[config.mk]
export PLATFORM = ihp-sg13g2
export DESIGN_NAME = tdm_deserializer
export DESIGN_NICKNAME = d
export VERILOG_FILES = /design/src/rtl/tdm_pkg.sv /design/src/rtl/tdm_slot_decoder.sv /design/src/rtl/tdm_deserializer.sv
export SDC_FILE = /design/constraint.sdc
export NUM_CORES = 1
export LEC_CHECK = 0
export ABC_AREA = 1
export ABC_CLOCK_PERIOD_IN_PS = 950
export BUFFER_PORTS_ARGS = -buffer_cell sg13g2_buf_2
export CAP_MARGIN = 20
export CORE_MARGIN = 30
export CORE_UTILIZATION = 40
export DETAILED_ROUTE_END_ITERATION = 12
export PLACE_DENSITY = 0.68
export SLEW_MARGIN = 25
export SYNTH_ARGS = -nofsm -noshare
export SYNTH_HDL_FRONTEND = slang
export SYNTH_SLANG_ARGS = --single-unit
[constraint.sdc]
create_clock -name clk -period 0.95 [get_ports clk]
set_clock_uncertainty 0.05 [all_clocks]
set_input_delay 0 -clock clk [delete_from_list [all_inputs] [get_ports clk]]
set_output_delay 0 -clock clk [all_outputs]
set_load 0.01 [all_outputs]
[src/rtl/tdm_pkg.sv]
// tdm_pkg: shared types and constants for the TDM serial link receive path.
// Build option: define TDM_PARITY_EN to add a trailing even-parity slot per frame.
package tdm_pkg;

  typedef enum logic [0:0] {
    TDM_HUNT    = 1'b0,
    TDM_COLLECT = 1'b1
  } tdm_state_e;

  localparam int unsigned TDM_WIDTH_DEFAULT = 8;

`ifdef TDM_PARITY_EN
  localparam int unsigned TDM_PARITY_SLOTS = 1;
`else
  localparam int unsigned TDM_PARITY_SLOTS = 0;
`endif

endpackage

[src/rtl/tdm_slot_decoder.sv]
// tdm_slot_decoder: binary slot index to one-hot capture write enable.
// Ports:
//   slot_addr_i - slot index to write
//   en_i        - write strobe; all enables low when 0
//   wr_en_c_o   - combinational one-hot write enable, N bits; an index of N or
//                 above (the parity slot) selects no capture bit
module tdm_slot_decoder #(
  parameter int unsigned N      = 8,
  parameter int unsigned ADDR_W = 3
) (
  input  logic [ADDR_W-1:0] slot_addr_i,
  input  logic              en_i,
  output logic [N-1:0]      wr_en_c_o
);

  always_comb begin
    wr_en_c_o = '0;
    for (int unsigned i = 0; i < N; i++) begin
      wr_en_c_o[i] = en_i && (slot_addr_i == ADDR_W'(i));
    end
  end

endmodule

[src/rtl/tdm_deserializer.sv]
// tdm_deserializer: rebuilds parallel words from a slot-multiplexed serial
// stream and hands complete frames downstream over valid/ready.
// Build option: TDM_PARITY_EN adds an even-parity slot after the data slots;
// without it parity_err is constant 0.
// Ports:
//   clk, rst_n        - clock, synchronous active-low reset
//   en, frame, in_data- slot strobe, slot-0 marker, serial bit
//   out_data/out_valid/out_ready - registered output frame and handshake
//   slot_addr         - index of the next slot expected
//   sync_err, overrun, parity_err - one-cycle error pulses
module tdm_deserializer
  import tdm_pkg::*;
#(
  parameter int unsigned WIDTH  = TDM_WIDTH_DEFAULT,
  parameter int unsigned ADDR_W = $clog2(WIDTH + TDM_PARITY_SLOTS)
) (
  input  logic              clk,
  input  logic              rst_n,
  input  logic              en,
  input  logic              frame,
  input  logic              in_data,
  output logic [WIDTH-1:0]  out_data,
  output logic              out_valid,
  input  logic              out_ready,
  output logic [ADDR_W-1:0] slot_addr,
  output logic              sync_err,
  output logic              overrun,
  output logic              parity_err
);

  localparam int unsigned SLOTS = WIDTH + TDM_PARITY_SLOTS;

  tdm_state_e        state_q;
  logic [ADDR_W-1:0] slot_addr_q;
  logic [WIDTH-1:0]  capture_q;
  logic [WIDTH-1:0]  capture_d;
  logic [WIDTH-1:0]  out_data_q;
  logic              out_valid_q;
  logic              sync_err_q;
  logic              overrun_q;
  logic              parity_err_q;

  logic [ADDR_W-1:0] dec_addr_c;
  logic              dec_en_c;
  logic [WIDTH-1:0]  wr_en_c;
  logic              handshake_c;
  logic              parity_ok_c;

  // A frame marker always targets slot 0; otherwise write the expected slot,
  // except at slot 0 of COLLECT where a missing marker discards the bit.
  always_comb begin
    dec_addr_c = frame ? '0 : slot_addr_q;
    dec_en_c   = en && (frame || ((state_q == TDM_COLLECT) && (slot_addr_q != '0)));
  end

  tdm_slot_decoder #(
    .N      (WIDTH),
    .ADDR_W (ADDR_W)
  ) u_slot_decoder (
    .slot_addr_i (dec_addr_c),
    .en_i        (dec_en_c),
    .wr_en_c_o   (wr_en_c)
  );

  // Capture word including this cycle's bit, so completion sees the last slot.
  always_comb begin
    capture_d = capture_q;
    for (int unsigned i = 0; i < WIDTH; i++) begin
      if (wr_en_c[i]) capture_d[i] = in_data;
    end
  end

  assign handshake_c = out_valid_q && out_ready;

`ifdef TDM_PARITY_EN
  // Completion happens on the parity slot; all data slots are already captured.
  assign parity_ok_c = (in_data == (^capture_q));
`else
  assign parity_ok_c = 1'b1;
`endif

  // Slot tracking FSM with registered outputs.
  always_ff @(posedge clk) begin
    if (!rst_n) begin
      state_q      <= TDM_HUNT;
      slot_addr_q  <= '0;
      capture_q    <= '0;
      out_data_q   <= '0;
      out_valid_q  <= 1'b0;
      sync_err_q   <= 1'b0;
      overrun_q    <= 1'b0;
      parity_err_q <= 1'b0;
    end else begin
      sync_err_q   <= 1'b0;
      overrun_q    <= 1'b0;
      parity_err_q <= 1'b0;
      capture_q    <= capture_d;
      if (handshake_c) out_valid_q <= 1'b0;

      if (en) begin
        case (state_q)
          TDM_HUNT: begin
            if (frame) begin
              state_q     <= TDM_COLLECT;
              slot_addr_q <= ADDR_W'(1);
            end
          end
          TDM_COLLECT: begin
            if (frame) begin
              // Restart: any partial frame is abandoned.
              if (slot_addr_q != '0) sync_err_q <= 1'b1;
              slot_addr_q <= ADDR_W'(1);
            end else if (slot_addr_q == '0) begin
              // Expected a frame marker after a completed frame.
              sync_err_q <= 1'b1;
              state_q    <= TDM_HUNT;
            end else if (slot_addr_q == ADDR_W'(SLOTS - 1)) begin
              slot_addr_q <= '0;
              if (!parity_ok_c) begin
                parity_err_q <= 1'b1;
              end else if (!out_valid_q || handshake_c) begin
                out_data_q  <= capture_d;
                out_valid_q <= 1'b1;
              end else begin
                overrun_q <= 1'b1;
              end
            end else begin
              slot_addr_q <= slot_addr_q + ADDR_W'(1);
            end
          end
          default: state_q <= TDM_HUNT;
        endcase
      end
    end
  end

  assign out_data   = out_data_q;
  assign out_valid  = out_valid_q;
  assign slot_addr  = slot_addr_q;
  assign sync_err   = sync_err_q;
  assign overrun    = overrun_q;
  assign parity_err = parity_err_q;

endmodule

Word level (Yosys, flattened, before mapping)
Index checks and enable logic that the tools add are counted.
Cells by class
  add/subtract/negate cells: 1
  equality and inequality tests: 10
  multiplexer cells: 29
  bitwise logic cells: 6
  reductions and logical operators: 21
Operator list (count)
  $mux W1: 22
  $eq A3 B3 Y1 const B: 5
  $mux W3: 5
  $logic_and A1 B1 Y1: 11
  $eq A3 B2 Y1 const B: 2
  $logic_not A3 Y1: 2
  $not A1 Y1: 6
  $pmux W3 S2: 1
  $reduce_and A3 Y1: 2
  $reduce_and A6 Y1: 1
  $reduce_or A6 Y1: 1
  $add A3 B1 Y3 const B: 1
  $eq A3 B1 Y1 const B: 1
  $ne A3 B3 Y1 const B: 1
  $reduce_bool A3 Y1: 1
  $logic_or A1 B1 Y1: 2
  $ne A2 B2 Y1 const B: 1
  $pmux W1 S2: 1
  $logic_not A1 Y1: 1
Word-level totals
  flip-flop bits (word level): 23
  input port bits: 6
  output and inout port bits: 15
  logic and storage cells: 74

Logic depth before layout (Yosys ltp)
Gate-level depths: netlist of run 1.
  depth after elaboration: 8
  gate-level depth with buffers: 10
  depth with buffers taken out: 8

Hierarchy
Synthesis of run 1 repeated with hierarchy kept, for this count alone.
Second synthesis, totals
  cell total of the unflattened synthesis: 152
  area total of the unflattened synthesis: 2208.1 um^2
By module, submodules not included
  tdm_deserializer: times used 1, cells an instance 135, area an instance 2063.0 um^2, sequential area each 1126.7 um^2
  tdm_slot_decoder: times used 1, cells an instance 17, area an instance 145.2 um^2, sequential area each 0.0 um^2

Worst setup path after synthesis of run 1
Ideal clock, no wire load.
  path type: register to register
  start point: reg slot_addr_q[0], in the netlist slot_addr[0]
  end point: reg out_data_q[1], in the netlist out_data[1]
  setup time: 0.123 ns
  arrival: 0.872 ns
  slack: -0.095 ns
  stages on the path, launching flop included: 8
  clock period less this slack: 1.045 ns
  cell sequence: dfrbpq_1 nand2_1 inv_1 nand3_1 nor2b_2 buf_8 o21ai_1 a21oi_1
On the way
  cells in the longest elaborated chain, start to end: 6
RTL lines
  from (decl): line tdm_deserializer.sv:34  | logic [ADDR_W-1:0] slot_addr_q;
  from (signal assigned): line tdm_deserializer.sv:128  | slot_addr_q <= slot_addr_q + ADDR_W'(1);
  $reduce_bool A3 Y1: line tdm_deserializer.sv:53  | dec_en_c = en && (frame || ((state_q == TDM_COLLECT) && (slot_addr_q != '0)));
  $logic_and A1 B1 Y1: line tdm_deserializer.sv:53
  $logic_or A1 B1 Y1: line tdm_deserializer.sv:53
  $logic_and A1 B1 Y1: line tdm_deserializer.sv:53
  $logic_and A1 B1 Y1: line tdm_slot_decoder.sv:19  | wr_en_c_o[i] = en_i && (slot_addr_i == ADDR_W'(i));
  $mux W1: line tdm_deserializer.sv:69  | if (wr_en_c[i]) capture_d[i] = in_data;
  to (signal assigned): line tdm_deserializer.sv:122  | out_data_q <= capture_d;
  to (decl): line tdm_deserializer.sv:37  | logic [WIDTH-1:0] out_data_q;
Several ways; a longest one is shown, not always the timed one.
A chain may end at the register's enable or synchronous reset.

Worst setup path after layout of run 1
  start point: reg state_q
  end point: reg out_data_q[6], in the netlist out_data[6]
On the way
  cells in the longest elaborated chain, start to end: 5
RTL lines
  from (decl): line tdm_deserializer.sv:33  | tdm_state_e state_q;
  from (signal assigned): line tdm_deserializer.sv:85  | state_q <= TDM_HUNT;
  from (signal assigned): line tdm_deserializer.sv:104  | state_q <= TDM_COLLECT;
  from (signal assigned): line tdm_deserializer.sv:116  | state_q <= TDM_HUNT;
  $logic_and A1 B1 Y1: line tdm_deserializer.sv:53
  $logic_or A1 B1 Y1: line tdm_deserializer.sv:53
  $logic_and A1 B1 Y1: line tdm_deserializer.sv:53
  $logic_and A1 B1 Y1: line tdm_slot_decoder.sv:19
  $mux W1: line tdm_deserializer.sv:69
Several ways; a longest one is shown, not always the timed one.

==> results of run 1 <==
==> where the power goes <==
part	internal, mW	total, mW	switching [mW]
Sequential	1.26	1.27	0.00445
Clock	0.200	0.408	0.207
Combinational	0.0482	0.113	0.0644
==> worst max-delay path, stage by stage, from the launching register on <==
cell and delay, ns:
dfrbpq_2 0.19, nand2_2 0.06, nor2_2 0.06, nand3_1 0.11, nor2b_2 0.13, buf_2 0.12, o21ai_1 0.06, a21oi_1 0.09
==> worst min-delay path by stage <==
stage | slack, ns | cells after the start | endpoint
2_1_floorplan | 0.05 | 2 | sync_err
3_3_place_gp | 0.15 | 3 | sync_err
3_5_place_dp | 0.15 | 3 | sync_err
4_1_cts | 0.04 | 3 | state_q
5_1_grt | 0.03 | 4 | sync_err
6_report | 0.02 | 4 | sync_err
==> layout by cell type (no fill, tap or decap), drive strengths merged <==
cell / instances
a221oi: 1
a21oi: 11
inv: 20
buf: 47
and3: 1
xnor2: 1
dfrbpq: 22
o21ai: 8
nor2b: 2
nand3: 9
tielo: 1
dlygate4sd3: 3
nand4: 5
nand2: 21
a22oi: 2
tiehi: 22
nor3: 3
nor2: 16
==> metal layers <==
metal / track usage [%] / up-vias
Metal5: 0 / -
Metal1: - / 544
Metal4: 0 / 0
Metal2: 8.40 / 414
Metal3: 4.97 / 14
==> cell families after synthesis <==
group | Yosys count | synth area share (%)
AO/OA/AOI/OAI | 22 | 10.6
XOR/XNOR | 1 | 0.735
buffers and inverters | 24 | 9.38
flip-flops | 22 | 54.6
other | 2 | 0.735
AND/OR/NAND/NOR | 57 | 24.0
==> through the flow <==
step	cells	instance area (um^2)
after CTS	194	2590
after global placement	181	2380
after global routing	195	2660
final	195	2660
after detailed placement	181	2380
after floorplan	149	2160
==> flip-flops by register name (all words and copies together), names as in the netlist <==
register   cells
out_data       8
capture_q      7
slot_addr      3
out_valid      1
overrun        1
state_q        1
sync_err       1
==> cell type report <==
| class | count | area (um^2) |
|---|---|---|
| clock buffers | 5 | 72.6 |
| fillers | 285 | 2080 |
| tie cells | 23 | 167 |
| inverters | 18 | 107 |
| clock inverters | 2 | 10.9 |
| repair buffers | 45 | 459 |
| flip-flops and latches | 22 | 1090 |
| multi-input cells | 80 | 758 |
==> repair_timing <==
action / CTS / global route
setup buffers: 2 / 3
setup endpoints to repair: 11 / 17
gates resized for setup: 9 / 13
hold endpoints to repair: 5 / 0
hold buffers: 4 / 0
pin swaps: 1 / 10
==> reports/summary.txt, run 1 <==
outcome: complete, but fails checks
failing checks: negative setup slack
setup slack at placement: -0.0705 ns
synth cell count leaders: dfrbpq_1 (22), nand2_1 (20), inv_1 (17)
RSZ-0062 raised after global routing: yes
share of cells above drive strength 1: 28.7%
gpl congestion: 0.494
die area: 17000 um^2
PnR worst setup slack: -0.0581 ns
initial drt markers: 58
Req. time, crit path: 0.96 ns
CTS tree: done
Hold Slack: 0.0235 ns
Top Ports: 21
main flop type after synthesis: dfrbpq_1
Post-Syn Instances: 128
critical path endpoint: out_data[6]
final core occ: 56.2%
Num CTS Buffers: 5
Setup-failing EPs final: 8
WL/cell: 19.7 um
Syn. warnings: 1
vias in the first global route: 1009
arrival time worst endpoint: 1.02 ns
NumNets Final: 201
Synth Register Bits: 22
Crit. Startpoint: state_q
Clock Pin Slew Worst Setup and Hold Paths: 0.05 ns
Power Density: 672 nW/um^2
Clock Path Buffers: 2
HP Class: in -> reg
leak pwr: 139 nW
Final Power: 1.79 mW
first drt pass iteration count: 4
Reg-to-Reg Start: state_q
top post-synthesis cells by area: dfrbpq_1 (55%), nand2_1 (7.4%), nor2_1 (5.5%), a21oi_1 (5.1%), inv_1 (4.7%)
Port Buffers: 19
Clock Root Buffer: buf_4
clock sink count: 22
initial antenna violation count: 0
DRC viols: 0
Top Layer Used: Metal4
cell area after synthesis: 1970 um^2
Crit Reg-Reg Endpoint: out_data[6]
worst skew pair latency: 0.19 ns
setup_tns: -0.252 ns
Metal3 Routed Length: 1610 um
Die X: 130 um
Setup CP Type: reg -> reg
post-synthesis cell type count: 24
max-fanout violation count: 0
Critical Path Start Type: register
Post-DP HPWL: 2990 um
first-pass GRT wire length: 6180 um
Synth area leader: dfrbpq_1
Via density: 4.98
largest net degree at the start of global routing: 9
share of the clock period used by the worst path: 106%
vias: 972
Slew @ Worst Pin: 0.190 ns
Die H: 130 um
final WL: 3840 um
VDD IR-drop max: 3940 uV
worst reg2reg path depth: 7
post-synth top area share: 54.6%
Max Cap Viol: 0
core area: 4740 um^2
Final ANT Viol Nets: 0
Tapcell Cnt: 0
DRT Metal2 WL: 2160 um
gr ovfl total: 0
crit path max fanout: 4
initial core utilization: 41.7%
flop2flop setup slack: -0.06 ns
fin. max-slew vios: 0
top-count cell post-synth: dfrbpq_1
hold path startpoint: en
crit end category: register
final hold vios: 0
syn avg cell area: 15.4 um^2
post-synthesis sequential area ratio: 54.6%
fmax: 0.992 GHz
slew margin rel.: 92.4%
Antenna diodes: 0
Metal4 wire length: 70 um
row count: 18
minimum clock period: 1.01 ns
htree depth: 2
GRT Util Overall: 3.25%
area growth from synthesis to layout: 34.7%
Note: power is estimated with default switching activity, not from simulation.
==> run 2, diff against run 1 <==
ABC_CLOCK_PERIOD_IN_PS = 1200   (was 950)
PLACE_DENSITY = 0.65   (was 0.68)
SYNTH_HIERARCHICAL = 1   (was unset)
clock period = 1.2 ns   (was 0.95 ns; I/O delays follow)
==> run 2 against run 1 <==
The run now ends clean. Worst hold slack got worse by 0.021 ns. Flip-flop and latch count rose by 1. First-iteration DRC count fell by 34%. Sequential power fell by 17%. Synthesized cell count rose by 19%. Critical path type unchanged. Highest routed layer unchanged.
==> reports/summary.txt, run 2 <==
Synth area leader: dfrbpq_1
Clock Path Buffers: 2
worst reg2reg path depth: 10
fmax: 0.888 GHz
Post-DP HPWL: 3240 um
sw power: 0.246 mW
Tapcell Cnt: 0
max-fanout violation count: 0
cell area after synthesis: 2210 um^2
Top Ports: 21
post-synthesis sequential area ratio: 51.0%
Crit. Startpoint: slot_addr[1]
Clock Pin Slew Worst Setup and Hold Paths: 0.05 ns
final hold vios: 0
Num CTS Buffers: 5
arrival time worst endpoint: 1.16 ns
final WL: 4210 um
Critical Path Start Type: register
Crit Reg-Reg Endpoint: out_data[6]
Req. time, crit path: 1.23 ns
setup_tns: 0 ns
Post-Syn Instances: 152
clock power share: 21.8%
Final ANT Viol Nets: 0
Max stage delay on crit path: 0.21 ns
top post-synthesis cells by area: dfrbpq_1 (51%), nand2_1 (9.2%), nor2_1 (7.9%), nand3_1 (5.3%), nor2b_2 (4.6%)
Gate power share: 7.5%
post-synth top area share: 51.0%
GRT Util Overall: 3.29%
die area: 18000 um^2
gpl congestion: 0.473
Clock Root Buffer: buf_4
leak pwr: 164 nW
flop2flop setup slack: 0.07 ns
row count: 19
Reg-to-Reg Start: slot_addr[1]
design internal power: 1.25 mW
share of the clock period used by the worst path: 93.9%
VDD IR-drop max: 7140 uV
Power Density: 527 nW/um^2
Antenna diodes: 0
vias in the first global route: 1149
area growth from synthesis to layout: 28.3%
HP Class: in -> reg
core area: 5310 um^2
initial core utilization: 41.6%
largest net degree at the start of global routing: 9
Die X: 134 um
DRC viols: 0
most frequent cells in the layout: nand2_1 (26), tiehi (23), dfrbpq_1 (20), buf_2 (20), buf_1 (15)
Die H: 134 um
commonest non-fill, non-tap cell in the layout: nand2_1
Max stage delay cell, worst path: dfrbpq_2
first-pass GRT wire length: 6630 um
Slew @ Worst Pin: 0.182 ns
htree depth: 2
post-synthesis cell type count: 18
fin. max-slew vios: 0
first drt pass iteration count: 4
WL/cell: 19.6 um
gr ovfl total: 0
synth cell count leaders: nand2_1 (28), nor2_1 (24), dfrbpq_1 (23)
clock sink count: 23
final core occ: 53.3%
Synth Register Bits: 23
slew margin rel.: 92.7%
Setup CP Type: reg -> reg
NumNets Final: 222
crit path max fanout: 4
initial drt markers: 38
Via density: 4.92
area post-placement: 2590 um^2
Reg power frac: 70.6%
switching share of power: 16.5%
critical path endpoint: out_data[6]
Port Buffers: 19
CTS tree: done
share of cells above drive strength 1: 31.2%
syn avg cell area: 14.5 um^2
outcome: completed
Syn. warnings: 4
minimum clock period: 1.13 ns
vias: 1057
worst skew pair latency: 0.19 ns
crit end category: register
Max Cap Viol: 0
initial antenna violation count: 0
Final Power: 1.49 mW
CP Cell Sequence: nor2_2 -> nand3_1 -> nand2_2 -> inv_2 -> nand2_2 -> nor2_2 -> o21ai_1 -> nand3_1 -> nand2_1 -> nor2b_2
Setup-failing EPs final: 0
main flop type after synthesis: dfrbpq_1
top-count cell post-synth: nand2_1
Finished Cell Area: 2830 um^2
[run 2: how the worst min path moves through the flow]
| stage | start | to | depth (start not counted) |
|---|---|---|---|
| final | out_ready | overrun | 3 |
| after global routing | out_ready | overrun | 3 |
| after CTS | out_ready | overrun | 3 |
| after detailed placement | rst_n | sync_err | 3 |
| after global placement | rst_n | sync_err | 3 |
| after floorplan | rst_n | slot_addr[0] | 2 |
[run 2: stage by stage]
stage | setup WS, ns | hold slack [ns] | instances
finish | 0.0738 | 0.00222 | 215
global route | -0.0231 | 0.00924 | 215
CTS | -0.00505 | 0.00102 | 209
detailed placement | 0.00879 | 0.153 | 200
global placement | 0.0383 | 0.148 | 200
floorplan | 0.000830 | 0.0356 | 174
[run 2: repair_timing]
item | in CTS | in global routing
gates resized for setup | 1 | 19
hold buffers | 3 | 0
setup endpoints to repair | 7 | 8
pin swaps | 0 | 11
endpoints found under the hold margin | 5 | 0
setup buffers | 0 | 6
[run 2: logic make-up (layout without fill, tap and decap cells)]
family	Yosys count	after routing	share of synthesized area, %
flip-flops	23	23	51.0
buffers and inverters	19	60	5.67
AND/OR/NAND/NOR	95	95	37.3
other	2	24	0.657
AO/OA/AOI/OAI	13	13	5.34
[run 2: critical path, delay by kind of cell, from the launching register on]
| family | cells | cell delay, ns |
|---|---|---|
| simple gates | 8 | 0.58 |
| flops | 1 | 0.21 |
| compound gates | 1 | 0.13 |
| buf+inv | 1 | 0.04 |
[run 2: power by group through the flow]
stage / sequential, mW / clock [mW] / combinational (mW)
2_1_floorplan: 1.07 / 0 / 0.0583
3_3_place_gp: 1.07 / 0 / 0.0899
3_5_place_dp: 1.07 / 0 / 0.0929
4_1_cts: 1.05 / 0.337 / 0.0990
5_1_grt: 1.05 / 0.360 / 0.127
6_report: 1.06 / 0.326 / 0.113
[run 2: per-layer routing]
| layer | global-route usage (%) | vias to the layer above | wire length (um) |
|---|---|---|---|
| Metal1 | - | 592 | - |
| Metal2 | 8.06 | 442 | 2320 |
| Metal3 | 5.24 | 23 | 1740 |
| Metal4 | 0.205 | 0 | 145 |
| Metal5 | 0 | - | 0 |
[run 2: layout make-up]
cell class / count / area, um^2
Sequential cell: 23 / 1130
Tie cell: 24 / 174
Clock inverter: 1 / 5.44
Multi-Input combinational cell: 108 / 994
Clock buffer: 5 / 72.6
Timing Repair Buffer: 39 / 354
Fill cell: 326 / 2480
Inverter: 15 / 99.8
==> run 3, diff against run 2 <==
ABC_AREA = unset   (was 1)
PLACE_DENSITY = 0.66   (was 0.65)
SYNTH_HIERARCHICAL = unset   (was 1)
==> run 3 against run 2 <==
Final cell count decreased by 23%. Power decreased by 13%. Register-to-register slack improved by 0.03 ns. Sequential share of layout area increased by 5.6 points. Non-clock buffer count decreased by 5. Worst setup slack improved by 0.014 ns. Utilization decreased by 3.0 points. Final area decreased by 16%.
==> reports/summary.txt, run 3 <==
Setup CP Type: in -> reg
Synth Register Bits: 22
row count: 18
vias in the first global route: 888
DRC viols: 0
gr ovfl total: 0
post-synthesis cell type count: 24
final WL: 3480 um
Synth area leader: dfrbpq_1
VDD IR-drop max: 2750 uV
WL/cell: 21.0 um
first drt pass iteration count: 4
Die X: 129 um
fmax: 0.899 GHz
vias: 885
Clock Path Buffers: 2
Crit Reg-Reg Endpoint: out_data[6]
Tapcell Cnt: 0
Critical Path Start Type: input pin
synth cell count leaders: dfrbpq_1 (22), nand2_1 (14), a21oi_1 (12)
Power Density: 552 nW/um^2
share of cells above drive strength 1: 15.7%
Via density: 5.33
setup_tns: 0 ns
final core occ: 50.3%
Post-DP HPWL: 2730 um
flop2flop setup slack: 0.10 ns
Max stage delay on crit path: 0.36 ns
NumNets Final: 172
outcome: completed
Crit path depth: 7
syn avg cell area: 17.2 um^2
Syn. warnings: 1
Top Ports: 21
initial antenna violation count: 0
top post-synthesis cells by area: dfrbpq_1 (56%), a21oi_1 (5.6%), nand2_1 (5.3%), nand2b_1 (4.2%), nand3_1 (3.8%)
CP Cell Sequence: dlygate4sd3_1 -> buf_2 -> nand3b_1 -> nor3_2 -> buf_1 -> nand2_1 -> a21oi_1
max reg flops: 8
Hold Slack: 0.260 ns
Crit. Startpoint: frame
gpl congestion: 0.487
Clock Root Buffer: buf_2
commonest non-fill, non-tap cell in the layout: buf_2
initial core utilization: 41.0%
max-fanout violation count: 0
GRT Util Overall: 3.06%
Post-Syn Instances: 112
first-pass GRT wire length: 5360 um
die area: 16800 um^2
clock sink count: 22
slew margin rel.: 90.4%
arrival time worst endpoint: 1.14 ns
Die H: 129 um
Buf+Inv Stages, Crit Path: 3
Slew @ Worst Pin: 0.242 ns
DRT Metal2 WL: 1930 um
Metal4 wire length: 182 um
post-synth top area share: 55.8%
crit end category: register
post-synthesis sequential area ratio: 55.8%
Max stage delay cell, worst path: dlygate4sd3_1
Port Buffers: 19
Antenna diodes: 0
HP Class: reg -> reg
Final ANT Viol Nets: 0
Clock Pin Slew Worst Setup and Hold Paths: 0.06 ns
main flop type after synthesis: dfrbpq_1
post-CTS setup buffers: 0
Reg-to-Reg Start: slot_addr[0]
final hold vios: 0
fin. max-slew vios: 0
leak pwr: 156 nW
htree depth: 2
area growth from synthesis to layout: 22.6%
Num CTS Buffers: 5
minimum clock period: 1.11 ns
crit path max fanout: 8
share of the clock period used by the worst path: 92.7%
core area: 4700 um^2
critical path endpoint: out_data[6]
Max Cap Viol: 0
cell area after synthesis: 1930 um^2
RSZ-0062 raised after global routing: no
Metal3 Routed Length: 1360 um
most frequent cells in the layout: buf_2 (24), dfrbpq_1 (22), tiehi (22)
worst skew pair latency: 0.20 ns
top-count cell post-synth: dfrbpq_1
worst reg2reg path depth: 5
initial drt markers: 52
Req. time, crit path: 1.22 ns
Setup-failing EPs final: 0
crit-path leading delay family: buffers and inverters
largest net degree at the start of global routing: 9
CTS tree: done
-- run 3: how the worst min path moves through the flow --
stage	from	endpoint	slack, ns	cells after the start
finish	capture_q[1]	out_data[1]	0.26	2
global route	capture_q[1]	out_data[1]	0.28	2
CTS	capture_q[4]	capture_q[4]	0.26	2
detailed placement	rst_n	capture_q[0]	0.15	2
global placement	rst_n	capture_q[0]	0.15	2
floorplan	in_data	capture_q[3]	0.06	2
-- run 3: layout make-up --
class / instances / area (um^2)
fillers: 277 / 2340
flip-flops and latches: 22 / 1080
multi-input cells: 76 / 717
repair buffers: 34 / 327
tie cells: 23 / 167
clock buffers: 5 / 45.4
inverters: 4 / 21.8
clock inverters: 2 / 10.9
-- run 3: through the flow --
stage          instance area [um^2]  cells  setup WS (ns)  power (mW)
5_1_grt                        2370    166        0.00218        1.35
3_5_place_dp                   2220    154          0.141        1.07
3_3_place_gp                   2220    154          0.191        1.07
4_1_cts                        2360    166         0.0933        1.32
6_report                       2370    166         0.0880        1.31
2_1_floorplan                  2080    133          0.136        1.06
-- run 3: cells by family (layout without fill, tap and decap cells) --
kind of cell | after synthesis | in the layout | share of synthesized area (%)
AO/OA/AOI/OAI | 21 | 21 | 10.4
XOR/XNOR | 1 | 1 | 0.752
buffers and inverters | 12 | 45 | 6.86
flip-flops | 22 | 22 | 55.8
multiplexers | 1 | 1 | 0.940
other | 2 | 23 | 0.752
AND/OR/NAND/NOR | 53 | 53 | 24.4
-- run 3: power by group --
part / switching [mW] / internal (mW)
Sequential: 0.00290 / 0.991
Combinational: 0.0406 / 0.0274
Clock: 0.155 / 0.0883
Total: 0.199 / 1.11
-- run 3: worst reg2reg max path, stage delays in order, from the launching register on --
cell and delay (ns):
dfrbpq_1 0.25, nand3_1 0.15, nor3_2 0.18, buf_1 0.17
nand2_1 0.09, a21oi_1 0.08
-- run 3: metal layers --
layer | vias to the layer above | GRT usage (%) | share of wire [%]
Metal4 | 0 | 0.199 | 5.2
Metal1 | 477 | - | -
Metal5 | - | 0 | 0
Metal3 | 28 | 4.54 | 39
Metal2 | 380 | 7.94 | 56
-- run 3: repair_timing --
item,4_1_cts,5_1_grt
endpoints found under the hold margin,8,0
resized for setup,0,1
hold buffers,5,0
setup endpoints to repair,0,1
